File: config.mk
export PLATFORM = ihp-sg13g2
export DESIGN_NAME = trng_word_collector
export DESIGN_NICKNAME = d
export VERILOG_FILES = /design/src/rtl/trng_pkg.sv /design/src/rtl/trng_word_fifo.sv /design/src/rtl/trng_word_collector.sv
export SDC_FILE = /design/constraint.sdc
export NUM_CORES = 1
export LEC_CHECK = 0
export BUFFER_PORTS_ARGS = -buffer_cell sg13g2_buf_4
export CAP_MARGIN = 20
export CORE_ASPECT_RATIO = 0.9
export CORE_MARGIN = 22
export CORE_UTILIZATION = 41
export CTS_BUF_LIST = sg13g2_buf_4 sg13g2_buf_8 sg13g2_buf_16
export DETAILED_ROUTE_END_ITERATION = 12
export PLACE_DENSITY = 0.55
export SYNTH_ARGS = -nofsm -noshare
export SYNTH_HDL_FRONTEND = slang
export SYNTH_SLANG_ARGS = --single-unit
File: constraint.sdc
create_clock -name S_AXI_ACLK -period 1.9 [get_ports S_AXI_ACLK]
set_clock_uncertainty 0.15 [all_clocks]
set_input_delay 0 -clock S_AXI_ACLK [delete_from_list [all_inputs] [get_ports S_AXI_ACLK]]
set_output_delay 0 -clock S_AXI_ACLK [all_outputs]
set_load 0.005 [all_outputs]
File: src/rtl/trng_pkg.sv
// Shared constants and types for the TRNG word collector.
package trng_pkg;

    localparam int TRNG_DATA_WIDTH = 32;
    localparam int TRNG_FIFO_DEPTH = 4;
    localparam int TRNG_RCT_LIMIT  = 64;

    // Von Neumann pair tracker: waiting for first bit, or holding it.
    typedef enum logic {
        PAIR_IDLE = 1'b0,
        PAIR_HAVE = 1'b1
    } pair_state_e;

endpackage

File: src/rtl/trng_word_fifo.sv
// Show-ahead word FIFO with push, pop, flush and level output.
// The head word is always presented on rd_data; rd_valid means non-empty.
// A push into a full FIFO is refused (drop) unless a pop happens on the same edge.
module trng_word_fifo #(
    parameter int WIDTH = 32,
    parameter int DEPTH = 4
) (
    input  logic                     clk,
    input  logic                     rst_n,
    input  logic                     push,
    input  logic [WIDTH-1:0]         wr_data,
    input  logic                     pop,
    input  logic                     flush,
    output logic [WIDTH-1:0]         rd_data,
    output logic                     rd_valid,
    output logic [$clog2(DEPTH):0]   level,
    output logic                     drop
);

    localparam int PTR_W = $clog2(DEPTH);
    localparam int LVL_W = PTR_W + 1;

    logic [WIDTH-1:0] mem [DEPTH];
    logic [PTR_W-1:0] wr_ptr;
    logic [PTR_W-1:0] rd_ptr;
    logic [LVL_W-1:0] count;
    logic             full;
    logic             empty;
    logic             do_push;
    logic             do_pop;

    assign empty   = (count == '0);
    assign full    = (count == LVL_W'(DEPTH));
    assign do_pop  = pop && !empty;
    // A pop on the same edge frees the slot, so a full FIFO still accepts.
    assign do_push = push && (!full || do_pop);
    assign drop    = push && full && !do_pop;

    assign rd_data  = mem[rd_ptr];
    assign rd_valid = !empty;
    assign level    = count;

    // Pointer and occupancy bookkeeping; flush empties the FIFO.
    always_ff @(posedge clk or negedge rst_n) begin
        // NOTE: sequential state uses non-blocking assignments so every register samples pre-edge values.
        if (!rst_n) begin
            wr_ptr <= '0;
            rd_ptr <= '0;
            count  <= '0;
        end else if (flush) begin
            wr_ptr <= '0;
            rd_ptr <= '0;
            count  <= '0;
        end else begin
            if (do_push) wr_ptr <= wr_ptr + PTR_W'(1);
            if (do_pop)  rd_ptr <= rd_ptr + PTR_W'(1);
            case ({do_push, do_pop})
                2'b10:   count <= count + LVL_W'(1);
                2'b01:   count <= count - LVL_W'(1);
                default: count <= count;
            endcase
        end
    end

    // Word storage; cleared on reset and flush so stale entropy never reappears.
    always_ff @(posedge clk or negedge rst_n) begin
        // NOTE: the storage is small and must read 0 after reset, so it is reset explicitly rather than left to a RAM macro.
        if (!rst_n) begin
            for (int i = 0; i < DEPTH; i++) mem[i] <= '0;
        end else if (flush) begin
            for (int i = 0; i < DEPTH; i++) mem[i] <= '0;
        end else if (do_push) begin
            mem[wr_ptr] <= wr_data;
        end
    end

endmodule

File: src/rtl/trng_word_collector.sv
// TRNG entropy conditioning and word buffering ahead of the register slave.
// Raw bits pass a repetition-count health test, optional von Neumann
// debiasing (define TRNG_VN_DEBIAS_EN), are packed MSB-first into words and
// buffered in a show-ahead FIFO popped by the register slave.
module trng_word_collector
    import trng_pkg::*;
#(
    parameter int DATA_WIDTH = TRNG_DATA_WIDTH,
    parameter int FIFO_DEPTH = TRNG_FIFO_DEPTH,
    parameter int RCT_LIMIT  = TRNG_RCT_LIMIT
) (
    input  logic                          S_AXI_ACLK,
    input  logic                          S_AXI_ARESETN,
    input  logic                          enable,
    input  logic                          raw_valid,
    input  logic                          raw_bit,
    input  logic                          rd_en,
    output logic [DATA_WIDTH-1:0]         rd_data,
    output logic                          rd_valid,
    output logic [$clog2(FIFO_DEPTH):0]   fifo_level,
    output logic                          overflow,
    output logic                          health_fail,
    input  logic                          status_clr
);

    localparam int CNT_W = $clog2(DATA_WIDTH);
    localparam int RCT_W = $clog2(RCT_LIMIT + 1);

    logic                  accept;
    logic [RCT_W-1:0]      rct_cnt;
    logic [RCT_W-1:0]      rct_base;
    logic [RCT_W-1:0]      rct_next;
    logic                  last_bit;
    logic                  rct_trip;
    logic                  cond_valid;
    logic                  cond_bit;
    logic [DATA_WIDTH-1:0] shift_reg;
    logic [CNT_W-1:0]      bit_cnt;
    logic                  word_done;
    logic                  fifo_push;
    logic [DATA_WIDTH-1:0] push_word;
    logic                  fifo_drop;

    // Once the health test trips, the source is distrusted until software clears it.
    assign accept = raw_valid && enable && !health_fail;

    // ------------------------------------------------------------------
    // Repetition-count health test on raw accepted bits
    // ------------------------------------------------------------------

    // Next repetition count; a same-cycle clear restarts the run from this bit.
    always_comb begin
        // NOTE: every combinational output gets a default first so no path infers a latch.
        rct_base = status_clr ? '0 : rct_cnt;
        rct_next = RCT_W'(1);
        if (rct_base != '0 && raw_bit == last_bit) begin
            if (rct_base == RCT_W'(RCT_LIMIT)) rct_next = rct_base;
            else                               rct_next = rct_base + RCT_W'(1);
        end
    end

    assign rct_trip = accept && (rct_next == RCT_W'(RCT_LIMIT));

    // Repetition counter and last raw bit seen.
    always_ff @(posedge S_AXI_ACLK or negedge S_AXI_ARESETN) begin
        if (!S_AXI_ARESETN) begin
            rct_cnt  <= '0;
            last_bit <= 1'b0;
        end else if (accept) begin
            rct_cnt  <= rct_next;
            last_bit <= raw_bit;
        end else if (status_clr) begin
            rct_cnt  <= '0;
        end
    end

    // Sticky status flags; a set on the same edge beats a clear.
    always_ff @(posedge S_AXI_ACLK or negedge S_AXI_ARESETN) begin
        if (!S_AXI_ARESETN) begin
            health_fail <= 1'b0;
            overflow    <= 1'b0;
        end else begin
            if (rct_trip)        health_fail <= 1'b1;
            else if (status_clr) health_fail <= 1'b0;
            if (fifo_drop)       overflow    <= 1'b1;
            else if (status_clr) overflow    <= 1'b0;
        end
    end

    // ------------------------------------------------------------------
    // Conditioning
    // ------------------------------------------------------------------
`ifdef TRNG_VN_DEBIAS_EN
    pair_state_e state;
    pair_state_e state_next;
    logic        pair_bit;

    // Pair state register, plus the first bit of the pending pair.
    always_ff @(posedge S_AXI_ACLK or negedge S_AXI_ARESETN) begin
        if (!S_AXI_ARESETN) begin
            state    <= PAIR_IDLE;
            pair_bit <= 1'b0;
        end else begin
            state <= state_next;
            if (accept && state == PAIR_IDLE) pair_bit <= raw_bit;
        end
    end

    // Next pair state; disabling or a health trip discards a pending pair.
    always_comb begin
        state_next = state;
        if (!enable || rct_trip) begin
            state_next = PAIR_IDLE;
        end else if (accept) begin
            case (state)
                PAIR_IDLE: state_next = PAIR_HAVE;
                PAIR_HAVE: state_next = PAIR_IDLE;
                default:   state_next = PAIR_IDLE;
            endcase
        end
    end

    // Emit the first bit of a differing pair (10 -> 1, 01 -> 0).
    always_comb begin
        cond_valid = 1'b0;
        cond_bit   = pair_bit;
        if (accept && state == PAIR_HAVE && raw_bit != pair_bit) cond_valid = 1'b1;
    end
`else
    assign cond_valid = accept;
    assign cond_bit   = raw_bit;
`endif

    // ------------------------------------------------------------------
    // Word assembly
    // ------------------------------------------------------------------
    assign push_word = {shift_reg[DATA_WIDTH-2:0], cond_bit};
    assign word_done = cond_valid && (bit_cnt == CNT_W'(DATA_WIDTH - 1));
    assign fifo_push = word_done && !rct_trip;

    // Shift conditioned bits in at the LSB; the counter wraps after each word.
    always_ff @(posedge S_AXI_ACLK or negedge S_AXI_ARESETN) begin
        if (!S_AXI_ARESETN) begin
            shift_reg <= '0;
            bit_cnt   <= '0;
        end else if (!enable || rct_trip) begin
            shift_reg <= '0;
            bit_cnt   <= '0;
        end else if (cond_valid) begin
            shift_reg <= push_word;
            bit_cnt   <= word_done ? '0 : bit_cnt + CNT_W'(1);
        end
    end

    trng_word_fifo #(
        .WIDTH (DATA_WIDTH),
        .DEPTH (FIFO_DEPTH)
    ) u_fifo (
        .clk      (S_AXI_ACLK),
        .rst_n    (S_AXI_ARESETN),
        .push     (fifo_push),
        .wr_data  (push_word),
        .pop      (rd_en),
        .flush    (rct_trip),
        .rd_data  (rd_data),
        .rd_valid (rd_valid),
        .level    (fifo_level),
        .drop     (fifo_drop)
    );

endmodule

Word level (Yosys, flattened, before mapping):

Index checks and enable logic that the tools add are counted.

* logic and storage cells: 84
* output and inout bits: 38
* input port bits: 7
* bits in registers: 181

* equality and inequality tests: 7
* bitwise operators: 2
* multiplexer cells: 26
* $add $sub $neg: 6
* reduce and logical (&&, ||, !) cells: 27
* $lt $le $gt $ge: 3

Operators with widths (number)
* 2-to-1 mux 128 bit: 2
* bitwise mux 128 bit: 1
* 2-to-1 mux 32 bit: 3
* binary-select mux 32 bit (select 2 bit): 1
* demux 32 bit (select 2 bit): 1
* 2-to-1 mux 31 bit: 2
* 2-to-1 mux 7 bit: 4
* 2-to-1 mux 5 bit: 3
* == test 7 bit, second input constant: 2
* logical AND 1 bit: 11
* nonzero test 2 bit: 5
* 2-to-1 mux 2 bit: 4
* adder 7 x 1 -> 7 bit, second input constant: 1
* nonzero test 7 bit: 1
* >= comparator 3 bit, second input constant: 2
* zero test 1 bit: 6
* inverter 2 -> 3 bit: 2
* one-hot mux 3 bit (2 select lines): 1
* adder 5 x 1 -> 5 bit, second input constant: 1
* == test 5 bit, second input constant: 1
* adder 2 x 1 -> 2 bit, second input constant: 2
* adder 3 x 1 -> 3 bit, second input constant: 1
* == test 3 bit, second input constant: 1
* zero test 3 bit: 1
* 9 further kinds: 12

Depth between registers and ports, before layout:

Gate-level depths: netlist of the first run.

* depth after elaboration: 12
* depth in mapped cells: 10
* depth with buffers taken out: 5

Cells and area by module:

A second synthesis of the first run with hierarchy kept.

* cells, all modules: 905
* area, all modules: 17091.6 µm²

Modules (own cells, without submodules)
* trng_word_fifo: cells an instance 659, seq. area each 6613.5 µm², area each 12646.4 µm², instances 1
* trng_word_collector: cells an instance 246, seq. area each 2253.5 µm², area each 4445.3 µm², instances 1

Worst setup path before layout of the first run:

OpenSTA, ideal clock, no wires.

* kind: register to register
* from: register health_fail
* to: register u_fifo.mem[49] in the netlist's numbering
* setup slack: 0.426 ns
* buffers on the path: 3
* arrival time: 1.197 ns
* cell stages (with the launch flop): 9
* required time: 1.624 ns
* period minus slack after synthesis: 1.474 ns
* setup time: 0.126 ns
* path through: dfrbpq_1 nand3b_1 buf_4 or3_1 buf_4 nor4_2 buf_8 nand2_2 a21oi_1

* cells in the longest elaborated chain, start to end: 7
* elaborated cells between the ends (all ways): 9
* those cells by class: mux (1); reduce/logical (8)

Ends and longest elaborated chain
* start, declared: RTL line trng_word_collector.sv:22 `output logic health_fail,`
* start signal, assigned: RTL line trng_word_collector.sv:80 `health_fail <= 1'b0;`
* start signal, assigned: RTL line trng_word_collector.sv:83 `if (rct_trip) health_fail <= 1'b1;`
* start signal, assigned: RTL line trng_word_collector.sv:84 `else if (status_clr) health_fail <= 1'b0;`
* zero test 1 bit (*): RTL line trng_word_collector.sv:45 `assign accept = raw_valid && enable && !health_fail;`
* logical AND 1 bit (*): RTL line trng_word_collector.sv:45
* logical AND 1 bit: RTL line trng_word_collector.sv:62 `assign rct_trip = accept && (rct_next == RCT_W'(RCT_LIMIT));`
* zero test 1 bit: RTL line trng_word_collector.sv:139 `assign fifo_push = word_done && !rct_trip;`
* logical AND 1 bit: RTL line trng_word_collector.sv:139
* logical AND 1 bit: RTL line trng_word_fifo.sv:36 `assign do_push = push && (!full || do_pop);`
* nonzero test 2 bit (no line)
* end signal, assigned by index: RTL line trng_word_fifo.sv:73 `mem[wr_ptr] <= wr_data;`
* end, declared: RTL line trng_word_fifo.sv:23 `logic [WIDTH-1:0] mem [DEPTH];`

Mark *: on every way between the ends. The rest lies on a longest branch, timed or not.
A chain may end at the register's enable or synchronous reset.

Worst setup path in the final report of the first run:

* from: register rct_cnt[1]
* to: register u_fifo.mem[14] in the netlist's numbering

* cells in the longest elaborated chain, start to end: 10
* elaborated cells between the ends (all ways): 14
* those cells by class: add/sub (1); eq/ne (2); mux (4); reduce/logical (7)

Ends and longest elaborated chain
* start, declared: RTL line trng_word_collector.sv:30 `logic [RCT_W-1:0] rct_cnt;`
* start signal, assigned: RTL line trng_word_collector.sv:70 `rct_cnt <= rct_next;`
* 2-to-1 mux 7 bit (*)
* adder 7 x 1 -> 7 bit (tied with other cells): RTL line trng_word_collector.sv:58 `else rct_next = rct_base + RCT_W'(1);`
* 2-to-1 mux 7 bit / logical AND 1 bit (equally long branches): RTL line trng_word_collector.sv:57, trng_word_collector.sv:56
* 2-to-1 mux 7 bit (*): RTL line trng_word_collector.sv:56 `if (rct_base != '0 && raw_bit == last_bit) begin`
* == test 7 bit (*): RTL line trng_word_collector.sv:62
* logical AND 1 bit (*): RTL line trng_word_collector.sv:62
* zero test 1 bit: RTL line trng_word_collector.sv:139
* logical AND 1 bit: RTL line trng_word_collector.sv:139
* logical AND 1 bit: RTL line trng_word_fifo.sv:36
* nonzero test 2 bit (no line)

Marked as above.

==> flow_summary.json, run 1 <==
{
  "tns_ns": 0,
  "dp_hpwl_um": 22900,
  "io_buffers": 44,
  "period_minus_slack_ns": 1.72,
  "nFillCells": 2333,
  "outcome": "finished with violations",
  "power_frac_seq_pct": 51.2,
  "clockRootBuffer": "buf_8",
  "start_kind": "flip-flop",
  "power_frac_clock_pct": 36.6,
  "post_dp_cell_area_mm2": 0.0174,
  "p_per_area_mw_per_mm2": 537,
  "post-route-util_pct": 47.7,
  "grt_max_degree": 17,
  "instances_no_fill": 1049,
  "area_growth_pct": 14.9,
  "clock_tree.buffer_depth": 3,
  "placed_cells": 981,
  "timing.final.hold_violations": 0,
  "route.detailed.drc": 0,
  "p_int_mw": 8.56,
  "rsz0062_at_grt": "no",
  "post-place-ws_ns": 0.0750,
  "row_count": 50,
  "drv_cap": 0,
  "start_util_pct": 41.5,
  "n_antenna_cell": 0,
  "synth_xor_area_share_pct": 0.872,
  "timing.final.crit_share_pct": 90.3,
  "die_x_um": 256,
  "h-tree-depth": 5,
  "num_vias": 6768,
  "synthesis.area_mm2": 0.0167,
  "slew_headroom_pct": 87.7,
  "wl_um": 31900,
  "cts.sinks": 181,
  "antenna_found_initial": 0,
  "fin_ws_ns": 0.185,
  "crit_path_end_kind": "flip-flop",
  "synth_simple_gate_area_share_pct": 20.0,
  "clk_latency_ns": 0.37,
  "synth_comb_area_leader": "simple AND/OR/NAND/NOR gates",
  "drtIter0Drc": 239,
  "cp.required_ns": 1.99,
  "routedLengthmetal2_um": 16700,
  "crit_type": "reg -> reg",
  "p_total_mw": 10.3,
  "wl_metal4_um": 202,
  "cp_data_arrival_time_ns": 1.81,
  "regArea_mm2": 0.00887,
  "netSwitchingFraction_pct": 16.7,
  "synth_compound_area_share_pct": 8.29,
  "viasPerCell": 6.45,
  "core_mm2": 0.0401,
  "worst_pin_slew_ns": 0.309,
  "syn_nets": 909,
  "cts_tree": "done",
  "yosys_warnings": 1,
  "nets": 1047,
  "synth_cells": 902,
  "synth_area_per_cell_um2": 18.5,
  "switchingPower_mw": 1.72,
  "final_cell_mix": "nand2_1, dfrbpq_1, a21oi_1",
  "ios": 45,
  "largest_register_ffs": 128,
  "p_comb_share_pct": 12.1,
  "overflow": 0,
  "irDropWorstVdd_mv": 13.2,
  "gp_congestion": 0.480,
  "setup-violations-final": 0,
  "multi_input_area_mm2": 0.00669,
  "tap_cells": 0,
  "synth_mux_area_share_pct": 10.9,
  "slew_viol_final": 0,
  "grt_pass1_wl_um": 50600,
  "track_usage_pct": 7.18,
  "clk_pin_slew_ns": 0.03,
  "final_common_cell": "nand2_1",
  "failed_checks": "max-fanout violations",
  "die_y_um": 235,
  "antenna_left": 0,
  "wl_per_cell_um": 30.4,
  "whs_ns": 0.0605,
  "metal3_length_um": 15000,
  "ys_types": 34,
  "fmax_mhz": 583,
  "worstPathMaxFanout": 8,
  "grt_pass1_vias": 7410,
  "dr.pass1.iters": 4,
  "seq_area_frac_synth_pct": 53.2,
  "die-area_mm2": 0.0603,
  "cts_setup_buffers": 0,
  "layout-drive-gt1-share_pct": 17.6,
  "design_area_mm2": 0.0191,
  "ys_ff_latch": 181,
  "cts_made_buffers": 49,
  "drv_fanout": 1,
  "hp-class": "in -> reg",
  "p_leak_nw": 1410
}
cell type report:
class | count | share of cell area (%)
clock buffers | 49 | 7.86
clock inverters | 11 | 0.313
inverters | 12 | 0.351
multi-input cells | 598 | 35.0
flip-flops and latches | 181 | 46.3
repair buffers | 198 | 10.2
critical path, cell delays in order (launching register included):
cell      delay (ns)
dfrbpq_1        0.24
nand3_1         0.15
nor4_1          0.16
a221oi_1        0.09
nor4_2          0.19
buf_1           0.20
buf_2           0.17
buf_1           0.18
a21oi_1         0.06
layer usage:
metal	part of all wire (%)	track usage (%)	vias up
Metal4	0.63	0	0
Metal2	52	17.0	3196
Metal3	47	12.2	53
Metal5	0	0	-
Metal1	-	-	3519
synth_stat cells:
cell type | instances | area (um^2)
nor4_2 | 5 | 109
xor2_1 | 2 | 29.0
and3_1 | 33 | 419
nand2b_1 | 3 | 27.2
nand2_1 | 208 | 1510
buf_2 | 21 | 191
nor2_1 | 12 | 87.1
buf_1 | 77 | 559
a21o_1 | 1 | 12.7
and3_2 | 1 | 12.7
nand3b_1 | 3 | 38.1
dfrbpq_1 | 181 | 8870
inv_1 | 11 | 59.9
nor3_1 | 17 | 154
buf_8 | 11 | 259
nor2b_1 | 3 | 27.2
or3_1 | 3 | 38.1
a22oi_1 | 3 | 32.5
nand3_1 | 6 | 54.4
o21ai_1 | 10 | 90.7
or2_1 | 2 | 18.1
a221oi_1 | 2 | 29.0
and2_1 | 3 | 27.2
nor3_2 | 1 | 16.3
or4_1 | 1 | 14.5
mux4_1 | 32 | 1220
xnor2_1 | 8 | 116
buf_4 | 2 | 29.0
mux2_1 | 33 | 599
a21oi_1 | 134 | 1220
nand4_1 | 6 | 65.3
inv_2 | 1 | 7.26
nand2_2 | 61 | 664
nor4_1 | 5 | 54.4
kinds of logic (layout without fill, tap and decap cells):
kind of cell	Yosys count	after routing
AO/OA/AOI/OAI	150	150
flip-flops	181	181
XOR/XNOR	10	10
AND/OR/NAND/NOR	373	373
multiplexers	65	65
buffers and inverters	123	270
power by group through the flow:
stage | combinational (mW) | clock, mW | sequential [mW]
3_3_place_gp | 1.25 | 0 | 5.31
4_1_cts | 1.26 | 3.79 | 5.27
5_1_grt | 1.31 | 3.95 | 5.27
2_1_floorplan | 1.02 | 0 | 5.28
3_5_place_dp | 1.25 | 0 | 5.31
6_report | 1.25 | 3.77 | 5.26
final timing paths:
kind | slack, ns | from | end | cells past startpoint
setup / recovery | 0.18 | rct_cnt[1] | u_fifo.mem[14] | 8
hold / removal | 0.06 | enable | shift_reg[5] | 3
setup reg to reg | 0.18 | rct_cnt[1] | u_fifo.mem[14] | 8
hold reg to reg | 0.14 | u_fifo.mem[70] | u_fifo.mem[70] | 2
max in group asynchronous | 0.90 | S_AXI_ARESETN | u_fifo.mem[12] | 5
min in group asynchronous | 0.07 | S_AXI_ARESETN | rct_cnt[4] | 2
repair_timing:
| item | CTS | global route |
|---|---|---|
| hold buffers | 8 | 0 |
| endpoints found under the setup margin | 0 | 52 |
| hold endpoints to repair | 78 | 0 |
| resized for setup | 0 | 1 |
Note: power is estimated with default switching activity, not from simulation.
==> inputs of run 2 (changes only) <==
--- a/config.mk
+++ b/config.mk
@@ -15,4 +15,5 @@
 export PLACE_DENSITY = 0.55
 export SYNTH_ARGS = -nofsm -noshare
 export SYNTH_HDL_FRONTEND = slang
+export SYNTH_HIERARCHICAL = 1
 export SYNTH_SLANG_ARGS = --single-unit
==> flow_summary.json, run 2 <==
{
  "regToRegStartpoint": "rct_cnt[2]",
  "final_common_cell": "nand2_1",
  "crit_buf_inv": 5,
  "gp_congestion": 0.483,
  "wl_um": 32800,
  "core_mm2": 0.0415,
  "crit_path_end_kind": "flip-flop",
  "cp_data_arrival_time_ns": 1.85,
  "die-area_mm2": 0.0616,
  "yosys.area.top_type": "dfrbpq_1",
  "irDropWorstVdd_mv": 5.07,
  "synth_compound_area_share_pct": 9.85,
  "design_area_mm2": 0.0204,
  "ys_types": 34,
  "antenna_found_initial": 0,
  "p_leak_nw": 1460,
  "synthTopCellsByArea": "dfrbpq_1, nand2_1, mux4_1",
  "overflow": 0,
  "clk_latency_ns": 0.38,
  "fmax_mhz": 568,
  "antenna_left": 0,
  "track_usage_pct": 7.14,
  "failed_checks": "max-fanout violations",
  "syn_nets": 912,
  "grt_max_degree": 17,
  "start_kind": "flip-flop",
  "synth_simple_gate_area_share_pct": 17.2,
  "multi_input_area_mm2": 0.00711,
  "cp_cell_sequence": "buf_1 -> nor3_1 -> nand4_1 -> nand3_1 -> buf_1 -> buf_1 -> buf_1 -> buf_1 -> a21oi_1",
  "post-route-util_pct": 49.2,
  "post_dp_cell_area_mm2": 0.0187,
  "p_total_mw": 9.11,
  "cts.sinks": 181,
  "timing.final.hold_violations": 0,
  "slew_headroom_pct": 83.2,
  "synthFlopType": "dfrbpq_1",
  "period_minus_slack_ns": 1.76,
  "timing.final.crit_share_pct": 92.6,
  "cp_top_family": "buffers and inverters",
  "yosys_warnings": 4,
  "worst_pin_slew_ns": 0.422,
  "drtIter0Drc": 243,
  "synth_xor_area_share_pct": 0.510,
  "hp-class": "in -> reg",
  "seq_area_frac_synth_pct": 51.9,
  "hp-start": "status_clr",
  "synth.most_common_cell": "nand2_1",
  "synthesis.area_mm2": 0.0171,
  "outcome": "finished with violations",
  "die_y_um": 238,
  "viasPerCell": 6.36,
  "n_antenna_cell": 0,
  "min_to": "health_fail",
  "row_count": 51,
  "grt_pass1_wl_um": 52100,
  "cp_slowest_cell": "buf_1",
  "grt_pass1_vias": 7569,
  "clock_tree.buffer_depth": 3,
  "synth_mux_area_share_pct": 13.9,
  "dr.pass1.iters": 4,
  "cp.required_ns": 2.00,
  "setup-violations-final": 0,
  "clockRootBuffer": "buf_8",
  "holdPathStages": 4,
  "num_vias": 7069,
  "route.detailed.drc": 0,
  "whs_ns": 0.0671,
  "ios": 45,
  "worstReg2RegEnd": "shift_reg[18]",
  "synth_common_cells": "nand2_1, dfrbpq_1, a21oi_1",
  "io_buffers": 44,
  "layout-drive-gt1-share_pct": 16.9,
  "synth_cells": 905,
  "cts_made_buffers": 49,
  "drv_cap": 0,
  "dp_hpwl_um": 24100,
  "wl_per_cell_um": 29.5,
  "synth_area_per_cell_um2": 18.9,
  "final_cell_mix": "nand2_1, dfrbpq_1, a21oi_1",
  "largest_register_ffs": 128,
  "synth_comb_area_leader": "simple AND/OR/NAND/NOR gates",
  "worst-r2r-setup-slack_ns": 0.14,
  "start_util_pct": 41.2,
  "rr_worst_depth": 9,
  "crit_path_frequent_cell": "buf_1",
  "synth_top_area_share_pct": 51.9,
  "crit_type": "reg -> reg",
  "cts_tree": "done",
  "nets": 1110,
  "die_x_um": 259,
  "worst_path_largest_cell_delay_ns": 0.22,
  "clk_pin_slew_ns": 0.03,
  "drv_fanout": 1,
  "slew_viol_final": 0,
  "regArea_mm2": 0.00887,
  "p_per_area_mw_per_mm2": 447,
  "area_growth_pct": 19.3,
  "worstPathMaxFanout": 8,
  "tap_cells": 0,
  "nFillCells": 2322,
  "h-tree-depth": 5,
  "ys_ff_latch": 181
}
[run 2: worst register-to-register path, delay by kind of cell, from the launching register on]
kind | cells | stage delay [ns]
buffers and inverters | 5 | 0.80
AND/OR/NAND/NOR | 3 | 0.40
flip-flops | 1 | 0.17
AO/OA/AOI/OAI | 1 | 0.10
[run 2: cell type report]
type | instances | share of cell area, %
timing repair buffer | 225 | 13.7
inverter | 8 | 0.214
clock inverter | 11 | 0.294
clock buffer | 49 | 7.38
sequential | 181 | 43.5
multi-input combinational | 638 | 34.9
[run 2: what timing repair did]
item                                    CTS  global route
gates resized for setup                   0             8
hold endpoints to repair                 65             0
setup buffers                             0             4
endpoints found under the setup margin    0            96
hold buffers                              7             0
[run 2: per-layer routing]
metal,vias up,track usage [%],routed length (um)
Metal3,67,12.0,15400
Metal4,2,0,365
Metal2,3320,17.0,17100
Metal1,3680,-,-
Metal5,-,0,3
[run 2: per-stage QoR]
stage          worst slack (ns)  std cells  setup TNS (ns)
3_5_place_dp             0.0122       1041               0
2_1_floorplan            0.0312        905               0
6_report                  0.141       1112               0
3_3_place_gp             0.0726       1041               0
5_1_grt                 -0.0300       1112          -0.107
4_1_cts                0.000250       1108               0
[run 2: worst max path at each step]
stage                          start         endpoint  slack, ns  cells past startpoint
after floorplan           rct_cnt[0]  u_fifo/mem[100]       0.03                     13
after global placement    rct_cnt[0]   u_fifo/mem[67]       0.07                     11
after detailed placement  rct_cnt[1]   u_fifo/mem[36]       0.01                     10
after CTS                 rct_cnt[2]   u_fifo/mem[34]     0.0003                     10
after global routing      rct_cnt[2]   u_fifo/mem[37]      -0.03                     12
final                     rct_cnt[2]    shift_reg[18]       0.14                      9
[run 2: cell families (layout without fill, tap and decap cells)]
| group | after synthesis | after routing |
|---|---|---|
| buffers and inverters | 86 | 293 |
| xor gates and xnor gates | 6 | 6 |
| DFF | 181 | 181 |
| muxes | 96 | 96 |
| AOI/OAI and AO/OA | 171 | 171 |
| and+or+nand+nor | 365 | 365 |
[run 2: power breakdown]
part | switching (mW) | total (mW) | internal, mW
clock | 1.25 | 3.76 | 2.52
combinational | 0.112 | 0.174 | 0.0622
sequential | 0.00572 | 5.17 | 5.17
==> inputs of run 3 (changes only) <==
--- a/config.mk
+++ b/config.mk
@@ -8,7 +8,6 @@
 export BUFFER_PORTS_ARGS = -buffer_cell sg13g2_buf_4
 export CAP_MARGIN = 20
 export CORE_ASPECT_RATIO = 0.9
-export CORE_MARGIN = 22
 export CORE_UTILIZATION = 41
 export CTS_BUF_LIST = sg13g2_buf_4 sg13g2_buf_8 sg13g2_buf_16
 export DETAILED_ROUTE_END_ITERATION = 12
==> flow_summary.json, run 3 (synthesis gave the netlist of run 2 again) <==
{
  "worst_pin_slew_ns": 0.403,
  "crit_start": "health_fail",
  "crit_path_end_kind": "flip-flop",
  "worst_path_largest_cell_delay_ns": 0.20,
  "die-area_mm2": 0.0572,
  "drtIter0Drc": 271,
  "cp_slowest_cell": "dfrbpq_1",
  "nets": 1107,
  "regToRegStartpoint": "health_fail",
  "gp_congestion": 0.477,
  "routedLengthmetal2_um": 16700,
  "worst-r2r-setup-slack_ns": 0.13,
  "cp_data_arrival_time_ns": 1.87,
  "hp-class": "in -> reg",
  "dp_hpwl_um": 23700,
  "wl_metal4_um": 157,
  "dr.pass1.iters": 6,
  "p_total_mw": 9.11,
  "cts_tree": "done",
  "p_per_area_mw_per_mm2": 452,
  "num_vias": 7000,
  "clk_pin_slew_ns": 0.03,
  "setup-violations-final": 0,
  "largest_register_ffs": 128,
  "drv_fanout": 1,
  "overflow": 0,
  "area_growth_pct": 18.0,
  "viasPerCell": 6.31,
  "start_util_pct": 42.1,
  "tap_cells": 0,
  "row_count": 50,
  "die_y_um": 229,
  "worstReg2RegEnd": "u_fifo/mem[114]",
  "p_int_mw": 7.74,
  "core_mm2": 0.0406,
  "p_leak_nw": 1410,
  "fin_ws_ns": 0.134,
  "cts.sinks": 181,
  "clock_tree.buffer_depth": 3,
  "timing.final.hold_violations": 0,
  "h-tree-depth": 5,
  "io_buffers": 44,
  "p_comb_share_pct": 1.9,
  "crit_end": "u_fifo/mem[114]",
  "die_x_um": 250,
  "whs_ns": 0.0565,
  "grt_pass1_wl_um": 51200,
  "slew_viol_final": 0,
  "antenna_left": 0,
  "clk_latency_ns": 0.37,
  "layout-drive-gt1-share_pct": 16.9,
  "irDropWorstVdd_mv": 19.7,
  "power_frac_clock_pct": 41.3,
  "antenna_found_initial": 0,
  "slew_headroom_pct": 83.9,
  "cp_cell_sequence": "nand3b_1 -> buf_4 -> nand3b_1 -> a21oi_2 -> a21oi_2 -> o21ai_1 -> or3_1 -> buf_8 -> buf_4 -> mux2_1",
  "final_cell_mix": "nand2_1, dfrbpq_1, a21oi_1",
  "period_minus_slack_ns": 1.77,
  "timing.final.crit_share_pct": 93.0,
  "route.detailed.drc": 0,
  "post-place-ws_ns": -0.00860,
  "netSwitchingFraction_pct": 15.0,
  "switchingPower_mw": 1.37,
  "n_antenna_cell": 0,
  "grt_pass1_vias": 7506,
  "fmax_mhz": 566,
  "nFillCells": 2277,
  "final_common_cell": "nand2_1",
  "cp.required_ns": 2.00,
  "wl_per_cell_um": 29.4,
  "cts_made_buffers": 49,
  "track_usage_pct": 7.67,
  "power_frac_seq_pct": 56.8,
  "ios": 45,
  "clockRootBuffer": "buf_8",
  "crit_type": "reg -> reg",
  "outcome": "finished with violations",
  "worstPathMaxFanout": 8,
  "rr_worst_depth": 10,
  "grt_max_degree": 17,
  "drv_cap": 0,
  "start_kind": "flip-flop",
  "wl_um": 32600,
  "failed_checks": "max-fanout violations",
  "metal3_length_um": 15700
}
run 3: cell count changes in the layout (fill, tap and decap cells not counted):
cell	before	now
buf_8	67	59
buf_4	53	59
buf_2	25	29
buf_16	19	16
buf_1	103	101
a21o_1	4	5
a21o_2	1	0
dfrbpq_1	180	179
dfrbpq_2	1	2
run 3: power by group through the flow:
stage | combinational (mW) | sequential [mW] | clock, mW
2_1_floorplan | 0.0741 | 5.22 | 0
3_3_place_gp | 0.162 | 5.22 | 0
3_5_place_dp | 0.161 | 5.22 | 0
4_1_cts | 0.169 | 5.17 | 3.79
5_1_grt | 0.187 | 5.17 | 3.97
6_report | 0.171 | 5.17 | 3.77
run 3: cell type report:
type	count	area, um^2	area share (%)
Timing Repair Buffer	222	2580	12.8
Clock inverter	11	59.9	0.297
Clock buffer	49	1500	7.46
Inverter	8	43.5	0.216
Sequential cell	181	8870	44.0
Multi-Input combinational cell	638	7110	35.2
run 3: stage by stage:
stage                     cell area, um^2  util [%]    TNS, ns  cells
after global routing                20200      49.7  -0.000291   1109
after CTS                           20100      49.6          0   1106
after detailed placement            18400      45.4    -0.0196   1039
after global placement              18400      45.4          0   1039
final                               20200      49.7          0   1109
after floorplan                     17100         -          0    905
run 3: critical path, delay by kind of cell, from the launching register on:
kind / cells / cell delay [ns]
AND/OR/NAND/NOR: 3 / 0.45
flip-flops: 1 / 0.20
AO/OA/AOI/OAI: 3 / 0.30
buffers and inverters: 3 / 0.38
multiplexers: 1 / 0.18
run 3: repair_timing:
action	CTS	global route
hold buffers	7	0
endpoints found under the setup margin	7	124
resized for setup	2	10
pin swaps	1	6
setup buffers	0	3
hold endpoints to repair	96	0
run 3: worst min path at each step:
| stage | start | to | slack (ns) | cells after the start |
|---|---|---|---|---|
| after CTS | enable | shift_reg[9] | 0.03 | 4 |
| after global routing | enable | shift_reg[9] | 0.04 | 4 |
| final | enable | shift_reg[9] | 0.06 | 4 |
| after floorplan | S_AXI_ARESETN | bit_cnt[0] | -0.05 | 0 |
| after global placement | enable | shift_reg[1] | 0.05 | 3 |
| after detailed placement | enable | shift_reg[10] | 0.05 | 3 |
run 3: metal layers:
layer	track usage, %	vias to the layer above	share of wire [%]
Metal4	0	0	0.48
Metal5	0	-	0
Metal3	13.5	37	48
Metal2	17.5	3294	51
Metal1	-	3669	-
